<file path="src/rtl/uart_tx_arbiter.sv">
// Four-requester round-robin arbiter feeding a single 8N1 UART transmitter.
// Bit timing is derived from the system clock with a 16-bit down-counter.
module uart_tx_arbiter #(
    parameter int CLKS_PER_BIT = 868
) (
    input  logic        clk,
    input  logic        rst_n,
    input  logic [3:0]  req_valid,
    input  logic [31:0] req_data,
    output logic [3:0]  req_ready,
    output logic        tx,
    output logic        busy,
    output logic [1:0]  grant_id
);

    typedef enum logic [1:0] {IDLE, START, DATA, STOP} state_t;

    localparam logic [15:0] BIT_LOAD = 16'(CLKS_PER_BIT - 1);

    state_t      state_reg,    state_next;
    logic [15:0] bit_cnt_reg,  bit_cnt_next;
    logic [2:0]  idx_reg,      idx_next;
    logic [1:0]  rr_ptr_reg,   rr_ptr_next;
    logic [1:0]  grant_id_reg, grant_id_next;
    logic [7:0]  shift_reg,    shift_next;
    logic        tx_reg,       tx_next;
    logic        busy_reg,     busy_next;

    logic [7:0]  req_byte [4];
    logic        grant_found;
    logic [1:0]  grant_idx;
    logic [1:0]  cand;
    logic        accept;
    logic        bit_done;

    generate
        for (genvar gi = 0; gi < 4; gi++) begin : g_unpack
            assign req_byte[gi] = req_data[8*gi +: 8];
        end
    endgenerate

    // Rotating-priority search: the first valid requester at or after rr_ptr wins.
    always_comb begin
        grant_found = 1'b0;
        grant_idx   = rr_ptr_reg;
        cand        = rr_ptr_reg;
        for (int k = 0; k < 4; k++) begin
            cand = rr_ptr_reg + k[1:0];
            if (!grant_found && req_valid[cand]) begin
                grant_found = 1'b1;
                grant_idx   = cand;
            end
        end
    end

    assign accept   = (state_reg == IDLE) && grant_found;
    assign bit_done = (bit_cnt_reg == 16'd0);

    always_ff @(posedge clk or negedge rst_n) begin
        if (!rst_n) begin
            state_reg    <= IDLE;
            bit_cnt_reg  <= 16'd0;
            idx_reg      <= 3'd0;
            rr_ptr_reg   <= 2'd0;
            grant_id_reg <= 2'd0;
            shift_reg    <= 8'd0;
            tx_reg       <= 1'b1;
            busy_reg     <= 1'b0;
        end else begin
            state_reg    <= state_next;
            bit_cnt_reg  <= bit_cnt_next;
            idx_reg      <= idx_next;
            rr_ptr_reg   <= rr_ptr_next;
            grant_id_reg <= grant_id_next;
            shift_reg    <= shift_next;
            tx_reg       <= tx_next;
            busy_reg     <= busy_next;
        end
    end

    // tx is registered, so the level for the upcoming bit is chosen at each boundary.
    always_comb begin
        state_next    = state_reg;
        bit_cnt_next  = bit_cnt_reg;
        idx_next      = idx_reg;
        rr_ptr_next   = rr_ptr_reg;
        grant_id_next = grant_id_reg;
        shift_next    = shift_reg;
        tx_next       = tx_reg;
        busy_next     = busy_reg;
        case (state_reg)
            IDLE: begin
                if (accept) begin
                    shift_next    = req_byte[grant_idx];
                    grant_id_next = grant_idx;
                    rr_ptr_next   = grant_idx + 2'd1;
                    bit_cnt_next  = BIT_LOAD;
                    state_next    = START;
                    tx_next       = 1'b0;
                    busy_next     = 1'b1;
                end
            end
            START: begin
                if (bit_done) begin
                    state_next   = DATA;
                    idx_next     = 3'd0;
                    bit_cnt_next = BIT_LOAD;
                    tx_next      = shift_reg[0];
                end else begin
                    bit_cnt_next = bit_cnt_reg - 16'd1;
                end
            end
            DATA: begin
                if (bit_done) begin
                    bit_cnt_next = BIT_LOAD;
                    if (idx_reg == 3'd7) begin
                        state_next = STOP;
                        tx_next    = 1'b1;
                    end else begin
                        idx_next = idx_reg + 3'd1;
                        tx_next  = shift_reg[idx_reg + 3'd1];
                    end
                end else begin
                    bit_cnt_next = bit_cnt_reg - 16'd1;
                end
            end
            STOP: begin
                if (bit_done) begin
                    state_next = IDLE;
                    busy_next  = 1'b0;
                end else begin
                    bit_cnt_next = bit_cnt_reg - 16'd1;
                end
            end
            default: state_next = IDLE;
        endcase
    end

    always_comb begin
        req_ready = 4'b0000;
        if (accept) begin
            req_ready = 4'b0001 << grant_idx;
        end
    end

    assign tx       = tx_reg;
    assign busy     = busy_reg;
    assign grant_id = grant_id_reg;

endmodule

</file>
<file path="config.mk">
export PLATFORM = asap7
export DESIGN_NAME = uart_tx_arbiter
export DESIGN_NICKNAME = d
export VERILOG_FILES = /design/src/rtl/uart_tx_arbiter.sv
export SDC_FILE = /design/constraint.sdc
export NUM_CORES = 1
export LEC_CHECK = 0
export BUFFER_PORTS_ARGS = -buffer_cell BUFx4_ASAP7_75t_R
export CAP_MARGIN = 10
export CORE_ASPECT_RATIO = 0.7
export CORE_UTILIZATION = 45
export CORNER = WC
export DETAILED_ROUTE_END_ITERATION = 8
export PLACE_DENSITY_LB_ADDON = 0.3
export SLEW_MARGIN = 20
export SYNTH_ARGS = -nofsm -noshare
export SYNTH_HDL_FRONTEND = slang
export SYNTH_SLANG_ARGS = --single-unit
</file>
<file path="constraint.sdc">
# times in ps, capacitances in fF
create_clock -name clk -period 600 [get_ports clk]
set_clock_uncertainty 10 [all_clocks]
set_input_delay 60 -clock clk [delete_from_list [all_inputs] [get_ports clk]]
set_output_delay 60 -clock clk [all_outputs]
set_load 2 [all_outputs]
</file>
==> impl_metrics.toml, run 1 <==
[status]
status = "finished, final reports clean"

[detailed_routing]
wirelength_um = 694
post_drt_via_cell_ratio = 6.92
postRouteAntennaNets = 0
drtPass1Iterations = 4
wire_per_inst_um = 1.83
num_vias = 2621
initialDrtViolationCount = 65
post-route-drc-count = 0

[cts]
path_clk_slew_ps = 51
cts_sinks = 35
clk_latency_ps = 77
cts_tree = "done"
cts.path.max_buffers = 2
root_buffer = "BUFx2"
h-tree-depth = 2
numCtsBuffers = 5

[grt]
grt_max_degree = 36
overflow = 0
first_global_vias = 2375
grt_pass1_wl_mm = 1.11
grt_use_total_pct = 7.35

[timing]
worst_slew_pin_slew_ps = 134
fmax_ghz = 1.74
fin_ws_ps = 24.0
slew_headroom_pct = 58.2
setup_tns_ps = 0
fin_crit_sh_pct = 96.0
rsz0062_at_grt = "false"
setup_viol = 0
drv_slew = 0
hold_viol = 0
layout_min_cycle_time_ps = 576

[final_layout]
final_cell_mix = "45 x BUFx4, 36 x AND3x1, 35 x DFFASRHQNx1, 35 x TIEHIx1, 25 x AOI211x1"
final_area_um2 = 42.6
layout.cells.most_common = "BUFx4"
finalNetCount = 364
largest_reg_flops = 16
instances_no_fill = 379
area_growth_pct = 22.1
layout-drive-gt1-share_pct = 31.8
num_antenna_cells = 0

[critical_path]
critPathMaxFanout = 10
path_class = "register to output pin"
critPathArrivalTime_ps = 506
r2r_slack_ps = 81
cp-start-kind = "register"
r2r_start = "rr_ptr_reg[0]"
crit_path_end_kind = "output pin"
reg2regPathDepth = 8
crit_path_end = "req_ready[0]"
worstPathRequired_ps = 530
r2r_end = "shift_reg[2]"
worstSetupStartpoint = "rr_ptr_reg[1]"

[power]
irDropWorstVdd_mv = 0.722
p_per_area_mw_per_mm2 = 2090
finalPower_uw = 89.3
p_leak_nw = 493

[floorplanning]
coreArea_um2 = 73.5
start_util_pct = 47.5
die_h_um = 9.37
die_area_um2 = 117
io_pins = 46
fp-row-count = 26
dieWidth_um = 12.5

[yosys]
ys_ff_latch = 35
synth_seq_area_share_pct = 38.0
synth_area_um2 = 34.9
synth_async_sr_flop_share_pct = 100
synth-main-ff-cell = "DFFASRHQNx1"
synth_warnings = 1
ys_types = 34
syn_area_per_cell_um2 = 0.143
synthCells = 244

[place]
io_buffers = 45
gp_congestion = 0.532
post-dp-hpwl_um = 527
dp_slack_ps = 89.2
postPlaceCellArea_um2 = 41.4
dpl.cell_count = 366

[min_path]
hold_path.class = "input port to asynchronous set/reset pin"

[flow_run]
drv_cap = 0
==> per-stage QoR <==
stage,hold slack [ps],utilization [%]
after floorplan,7.16,-
after global placement,81.7,56.3
after detailed placement,80.3,56.3
after CTS,8.84,57.5
after global routing,4.50,58.0
final,6.12,58.0
==> worst min path at each step <==
stage	from	to	slack [ps]
2_1_floorplan	rst_n	tx	7
3_3_place_gp	shift_reg[1]	shift_reg[1]	82
3_5_place_dp	shift_reg[1]	shift_reg[1]	80
4_1_cts	rst_n	bit_cnt_reg[4]	9
5_1_grt	rst_n	bit_cnt_reg[2]	5
6_report	rst_n	bit_cnt_reg[2]	6
==> logic make-up (layout without fill, tap and decap cells) <==
| logic type | count (synthesis) | after routing | share of synthesized area [%] |
|---|---|---|---|
| fa+ha+maj | 1 | 1 | 0.376 |
| buf+inv | 36 | 85 | 7.06 |
| compound gates | 63 | 63 | 24.1 |
| simple gates | 100 | 100 | 26.6 |
| flops | 35 | 35 | 38.0 |
| other cells | 1 | 35 | 0.125 |
| xor+xnor | 8 | 8 | 3.72 |
==> area by class of cell <==
type,count,area [um^2]
well taps,52,1.52
repair buffers,56,5.41
flip-flops and latches,35,13.3
fillers,362,30.9
tie cells,35,1.53
multi-input cells,172,19.2
clock buffers,8,0.787
inverters,21,0.919
==> critical path, cell delays in order (launching register included) <==
cell and delay, ps:
DFFASRHQNx1 134, OR3x1 59, OA21x2 28, AO32x1 70, NAND2x2 61, NOR2x1 28, BUFx4 46
==> where the power goes <==
group / leakage [nW] / internal [mW] / switching [mW]
sequential: 94.0 / 0.0407 / 0
clock: 12.3 / 0.0166 / 0.0176
combinational: 387 / 0.00713 / 0.00672
total: 493 / 0.0645 / 0.0243
==> cells in the mapped netlist, types with 3 or more instances <==
cell,number,area (um^2)
AND3x1,36,3.15
DFFASRHQNx1,35,13.3
AOI211x1,25,4.37
INVx1,21,0.919
NAND2x1,15,1.31
AO21x1,11,0.962
AOI21x1,10,1.17
NOR2x1,10,0.875
OA21x2,9,0.919
OR3x1,9,0.787
AND2x2,8,0.700
BUFx2,6,0.437
AND4x1,5,0.510
AND4x2,5,0.583
BUFx6f,5,0.729
OR2x2,4,0.350
XNOR2x2,4,0.642
AO32x1,3,0.350
BUFx3,3,0.262
OR4x1,3,0.306
XOR2x2,3,0.481
==> layer usage <==
layer | GRT usage (%) | vias to the layer above | routed length (um)
M7 | 0 | - | 0
M6 | 0 | 0 | 0
M5 | 2.54 | 0 | 33
M4 | 2.38 | 42 | 65
M3 | 13.2 | 169 | 323
M2 | 18.0 | 1417 | 272
M1 | - | 993 | -
==> repair_timing <==
item,CTS,global route
pin swaps,0,1
endpoints found under the hold margin,34,0
gates resized for setup,1,0
setup endpoints to repair,1,3
setup buffers,0,4
hold buffers,1,0
(Power assumes the default switching activity.)
==> inputs of run 2 (changes only) <==
--- a/config.mk
+++ b/config.mk
@@ -5,10 +5,10 @@
 export SDC_FILE = /design/constraint.sdc
 export NUM_CORES = 1
 export LEC_CHECK = 0
-export BUFFER_PORTS_ARGS = -buffer_cell BUFx4_ASAP7_75t_R
+export BUFFER_PORTS_ARGS = -buffer_cell BUFx2_ASAP7_75t_R
 export CAP_MARGIN = 10
 export CORE_ASPECT_RATIO = 0.7
-export CORE_UTILIZATION = 45
+export CORE_UTILIZATION = 55
 export CORNER = WC
 export DETAILED_ROUTE_END_ITERATION = 8
 export PLACE_DENSITY_LB_ADDON = 0.3
==> run 2 against run 1 <==
Net effect: non-clock buffer count is 7 higher; cell area fell by 2.3%; clock power fell by 3%; critical path type unchanged; largest cell class unchanged; highest routed layer unchanged.
==> impl_metrics.toml, run 2 (synthesis results as in run 1) <==
[status]
status = "finished, final reports clean"

[place]
gp_congestion = 0.540
post-dp-hpwl_um = 526
io_buffers = 45

[timing]
fin_hold_ws_ps = 1.25
slew_headroom_pct = 58.5
rsz0062_at_grt = "false"
hold_viol = 0
setup_tns_ps = 0
fmax_ghz = 1.72
fin_crit_sh_pct = 96.6
drv_slew = 0
layout_min_cycle_time_ps = 580
worst_slew_pin_slew_ps = 133
setup_viol = 0

[floorplanning]
die_h_um = 8.67
fp-row-count = 24
io_pins = 46
die_area_um2 = 99.8
dieWidth_um = 11.5
coreArea_um2 = 61.2
start_util_pct = 57.0

[grt]
overflow = 0
grt_use_m4_pct = 2.53
use_m2_pct = 19.4
busiest_layer = "M2"
first_global_vias = 2406
grt_max_degree = 21
grt_pass1_wl_mm = 1.08
use_m3_pct = 14.5
grt_use_total_pct = 8.20

[cts]
clk_latency_ps = 77
root_buffer = "BUFx2"
cts.path.max_buffers = 2
cts_sinks = 35
numCtsBuffers = 5
h-tree-depth = 2
path_clk_slew_ps = 49
cts_tree = "done"

[critical_path]
r2r_start = "rr_ptr_reg[0]"
critPathArrivalTime_ps = 510
crit_chain = "NAND2x1, OA21x2, OA21x2, AND3x1, AND2x2, BUFx2"
crit_path_end_kind = "output pin"
r2r_end = "shift_reg[3]"
crit_slowest_cell = "DFFASRHQNx1"
path_class = "register to output pin"
path_buf_inv = 1
r2r_slack_ps = 94
critPathMaxFanout = 19
reg2regPathDepth = 7
cpPeakStageDelay_ps = 128
worstPathRequired_ps = 530
worstSetupStartpoint = "rr_ptr_reg[0]"
crit_top_cell = "OA21x2"
crit_family = "simple AND/OR/NAND/NOR gates"
cp-start-kind = "register"

[detailed_routing]
wire_per_inst_um = 1.76
postRouteAntennaNets = 0
initialDrtViolationCount = 49
post_drt_via_cell_ratio = 7.03
num_vias = 2678
wirelength_um = 669
post-route-drc-count = 0
drtPass1Iterations = 3

[power]
internal-power_uw = 62.9
switching_share_pct = 27.2
p_per_area_mw_per_mm2 = 2090
p_leak_nw = 459
combPwrFrac_pct = 14.9
p_clk_share_pct = 38.2
power.share.sequential_pct = 46.9
irDropWorstVdd_mv = 0.751
p_switching_uw = 23.7

[final_layout]
final_util_pct = 68.0
num_antenna_cells = 0
largest_reg_flops = 16
layout-drive-gt1-share_pct = 33.0
area_growth_pct = 19.3
finalNetCount = 371
final_cell_mix = "68 x BUFx2, 36 x AND3x1, 35 x DFFASRHQNx1, 35 x TIEHIx1, 25 x AOI211x1"
layout.cells.most_common = "BUFx2"

[min_path]
hold_path.class = "input port to register"
min_from = "req_data[4]"
hold_depth = 3
hold_end = "shift_reg[4]"

[flow_run]
drv_cap = 0
-- run 2: timing repair --
| item | CTS | global route |
|---|---|---|
| hold buffers | 3 | 3 |
| setup buffers | 0 | 5 |
| gates resized for setup | 0 | 1 |
| hold endpoints to repair | 15 | 3 |
| endpoints found under the setup margin | 0 | 3 |
-- run 2: worst max-delay path by stage --
stage | slack (ps) | endpoint | depth (start not counted)
after floorplan | 129 | req_ready[1] | 7
after global placement | 106 | req_ready[0] | 6
after detailed placement | 100 | req_ready[0] | 6
after CTS | 5 | req_ready[0] | 6
after global routing | 4 | req_ready[1] | 6
final | 20 | req_ready[1] | 6
-- run 2: final cells by class --
type	count	area, um^2
Timing Repair Buffer	63	4.59
Inverter	21	0.919
Multi-Input combinational cell	172	19.2
Tap cell	48	1.40
Clock buffer	7	0.744
Sequential cell	35	13.3
Fill cell	342	19.6
Tie cell	35	1.53
-- run 2: metrics by stage --
stage                     instances  area [um^2]  power (mW)  setup slack [ps]
after floorplan                 278         36.4      0.0491               129
after global placement          363         40.0      0.0538               106
after detailed placement        363         40.0      0.0540               100
after CTS                       373         41.0      0.0865              4.77
after global routing            381         41.6      0.0893              3.83
final                           381         41.6      0.0871              20.2
-- run 2: power groups by stage --
stage	clock [mW]	sequential (mW)	combinational (mW)
floorplan	0	0.0422	0.00691
global placement	0	0.0422	0.0116
detailed placement	0	0.0422	0.0118
CTS	0.0336	0.0408	0.0121
global route	0.0349	0.0408	0.0136
finish	0.0333	0.0408	0.0130
-- run 2: metal layers --
layer	wire length, um	vias up	part of all wire [%]
M6	0	0	0
M7	0	-	0
M5	49	0	7.3
M1	-	1006	-
M2	252	1436	38
M4	60	46	9.0
M3	306	190	46
-- run 2: worst register-to-register path: stages (launching register included) --
cell and delay (ps):
DFFASRHQNx1 122, NOR3x1 31, OR3x1 47, OA21x2 58, NAND2x2 47, BUFx2 74, AOI211x1 55, AOI211x1 29
==> inputs of run 3 (changes only) <==
--- a/config.mk
+++ b/config.mk
@@ -8,7 +8,7 @@
 export BUFFER_PORTS_ARGS = -buffer_cell BUFx2_ASAP7_75t_R
 export CAP_MARGIN = 10
 export CORE_ASPECT_RATIO = 0.7
-export CORE_UTILIZATION = 55
+export CORE_UTILIZATION = 28
 export CORNER = WC
 export DETAILED_ROUTE_END_ITERATION = 8
 export PLACE_DENSITY_LB_ADDON = 0.3
==> run 3 against run 2 <==
Net effect: cell area up 0.53%; cell count up 3.4%; via count down 1.5%.
==> impl_metrics.toml, run 3 (synthesis results as in run 1) <==
[critical_path]
critPathArrivalTime_ps = 506
cpPeakStageDelay_ps = 125
path_class = "register to output pin"
crit_top_cell = "OA21x2"
r2r_start = "rr_ptr_reg[0]"
cp-start-kind = "register"
critPathMaxFanout = 19
r2r_end = "shift_reg[3]"
crit_path_end_kind = "output pin"
worstPathRequired_ps = 530
crit_chain = "NAND2x1, OA21x2, OA21x2, AND3x1, AND2x2, BUFx2"
r2r_slack_ps = 85
crit_slowest_cell = "DFFASRHQNx1"
reg2regPathDepth = 7

[detailed_routing]
drtPass1Iterations = 3
post-route-drc-count = 0
postRouteAntennaNets = 0
wire_per_inst_um = 1.80
wirelength_um = 709
post_drt_via_cell_ratio = 6.69
num_vias = 2637
initialDrtViolationCount = 66

[grt]
grt_max_degree = 23
grt_use_total_pct = 5.09
grt_pass1_wl_mm = 1.15
overflow = 0
first_global_vias = 2404

[cts]
cts.path.max_buffers = 2
h-tree-depth = 2
cts_sinks = 35
root_buffer = "BUFx4"
numCtsBuffers = 5
clk_latency_ps = 80
cts_tree = "done"
path_clk_slew_ps = 32

[final_layout]
layout.cells.most_common = "BUFx2"
finalNetCount = 364
final_area_um2 = 41.9
num_antenna_cells = 0
largest_reg_flops = 16
final_cell_mix = "56 x BUFx2, 36 x AND3x1, 35 x DFFASRHQNx1, 35 x TIEHIx1, 25 x AOI211x1"
layout-drive-gt1-share_pct = 31.6
area_growth_pct = 19.9

[min_path]
hold_end = "shift_reg[4]"
min_from = "req_data[4]"
hold_depth = 3
hold_path.class = "input port to register"

[place]
dp_slack_ps = 98.9
postPlaceCellArea_um2 = 40.6
post-dp-hpwl_um = 552
io_buffers = 45
gp_congestion = 0.524

[floorplanning]
start_util_pct = 28.6
die_area_um2 = 174
fp-row-count = 34
die_h_um = 11.3
dieWidth_um = 15.3
coreArea_um2 = 122
io_pins = 46

[power]
irDropWorstVdd_mv = 0.626
p_per_area_mw_per_mm2 = 2200
p_leak_nw = 455

[timing]
fin_crit_sh_pct = 96.1
drv_slew = 0
setup_viol = 0
setup_tns_ps = 0
layout_min_cycle_time_ps = 576
fmax_ghz = 1.73
worst_slew_pin_slew_ps = 152
rsz0062_at_grt = "false"
fin_ws_ps = 23.5
hold_viol = 0
slew_headroom_pct = 52.5

[status]
status = "finished, final reports clean"

[flow_run]
drv_cap = 0
-- run 3: changes by cell type in the layout (fill, tap and decap cells not counted) --
cell	change
BUFx4	+5
BUFx2	-12
-- run 3: what timing repair did --
item	CTS	global route
hold endpoints to repair	13	0
setup endpoints to repair	0	2
gates resized for setup	0	1
setup buffers	0	1
hold buffers	3	0
-- run 3: report_power, final --
group / switching [mW] / internal (mW) / total, mW
Combinational: 0.00673 / 0.00525 / 0.0123
Clock: 0.0172 / 0.0216 / 0.0388
Sequential: 0 / 0.0409 / 0.0410
Total: 0.0239 / 0.0678 / 0.0921
-- run 3: metrics by stage --
stage,power (mW),hold WS (ps),utilization [%],cells
6_report,0.0921,8.49,34.3,394
5_1_grt,0.0958,4.97,34.3,394
3_3_place_gp,0.0540,67.3,33.3,383
3_5_place_dp,0.0540,67.0,33.3,383
4_1_cts,0.0927,8.90,34.2,393
2_1_floorplan,0.0491,7.16,-,278
-- run 3: area by class of cell --
| type | instances | area [um^2] |
|---|---|---|
| Sequential cell | 35 | 13.3 |
| Fill cell | 590 | 80.1 |
| Timing Repair Buffer | 56 | 4.08 |
| Tie cell | 35 | 1.53 |
| Clock buffer | 7 | 0.889 |
| Multi-Input combinational cell | 172 | 19.2 |
| Tap cell | 68 | 1.98 |
| Inverter | 21 | 0.919 |
-- run 3: per-layer routing --
| metal | routed length, um | track usage, % | up-vias |
|---|---|---|---|
| M1 | - | - | 992 |
| M2 | 328 | 13.8 | 1476 |
| M3 | 302 | 8.47 | 135 |
| M4 | 56 | 1.90 | 34 |
| M5 | 22 | 0.860 | 0 |
| M6 | 0 | 0 | 0 |
| M7 | 0 | 0 | - |
-- run 3: worst max-delay path, delay by kind of cell, from the launching register on --
kind / cells / cell delay (ps)
flip-flops: 1 / 125
AO/OA/AOI/OAI: 2 / 109
buffers and inverters: 1 / 30
AND/OR/NAND/NOR: 3 / 161
-- run 3: how the worst max path moves through the flow --
stage,from,to,slack [ps],cells past startpoint
finish,rr_ptr_reg[0],req_ready[1],24,6
global route,rr_ptr_reg[0],req_ready[1],2,6
CTS,rr_ptr_reg[1],req_ready[0],6,6
detailed placement,rr_ptr_reg[1],req_ready[0],99,6
global placement,rr_ptr_reg[1],req_ready[0],104,6
floorplan,rr_ptr_reg[0],req_ready[1],129,7
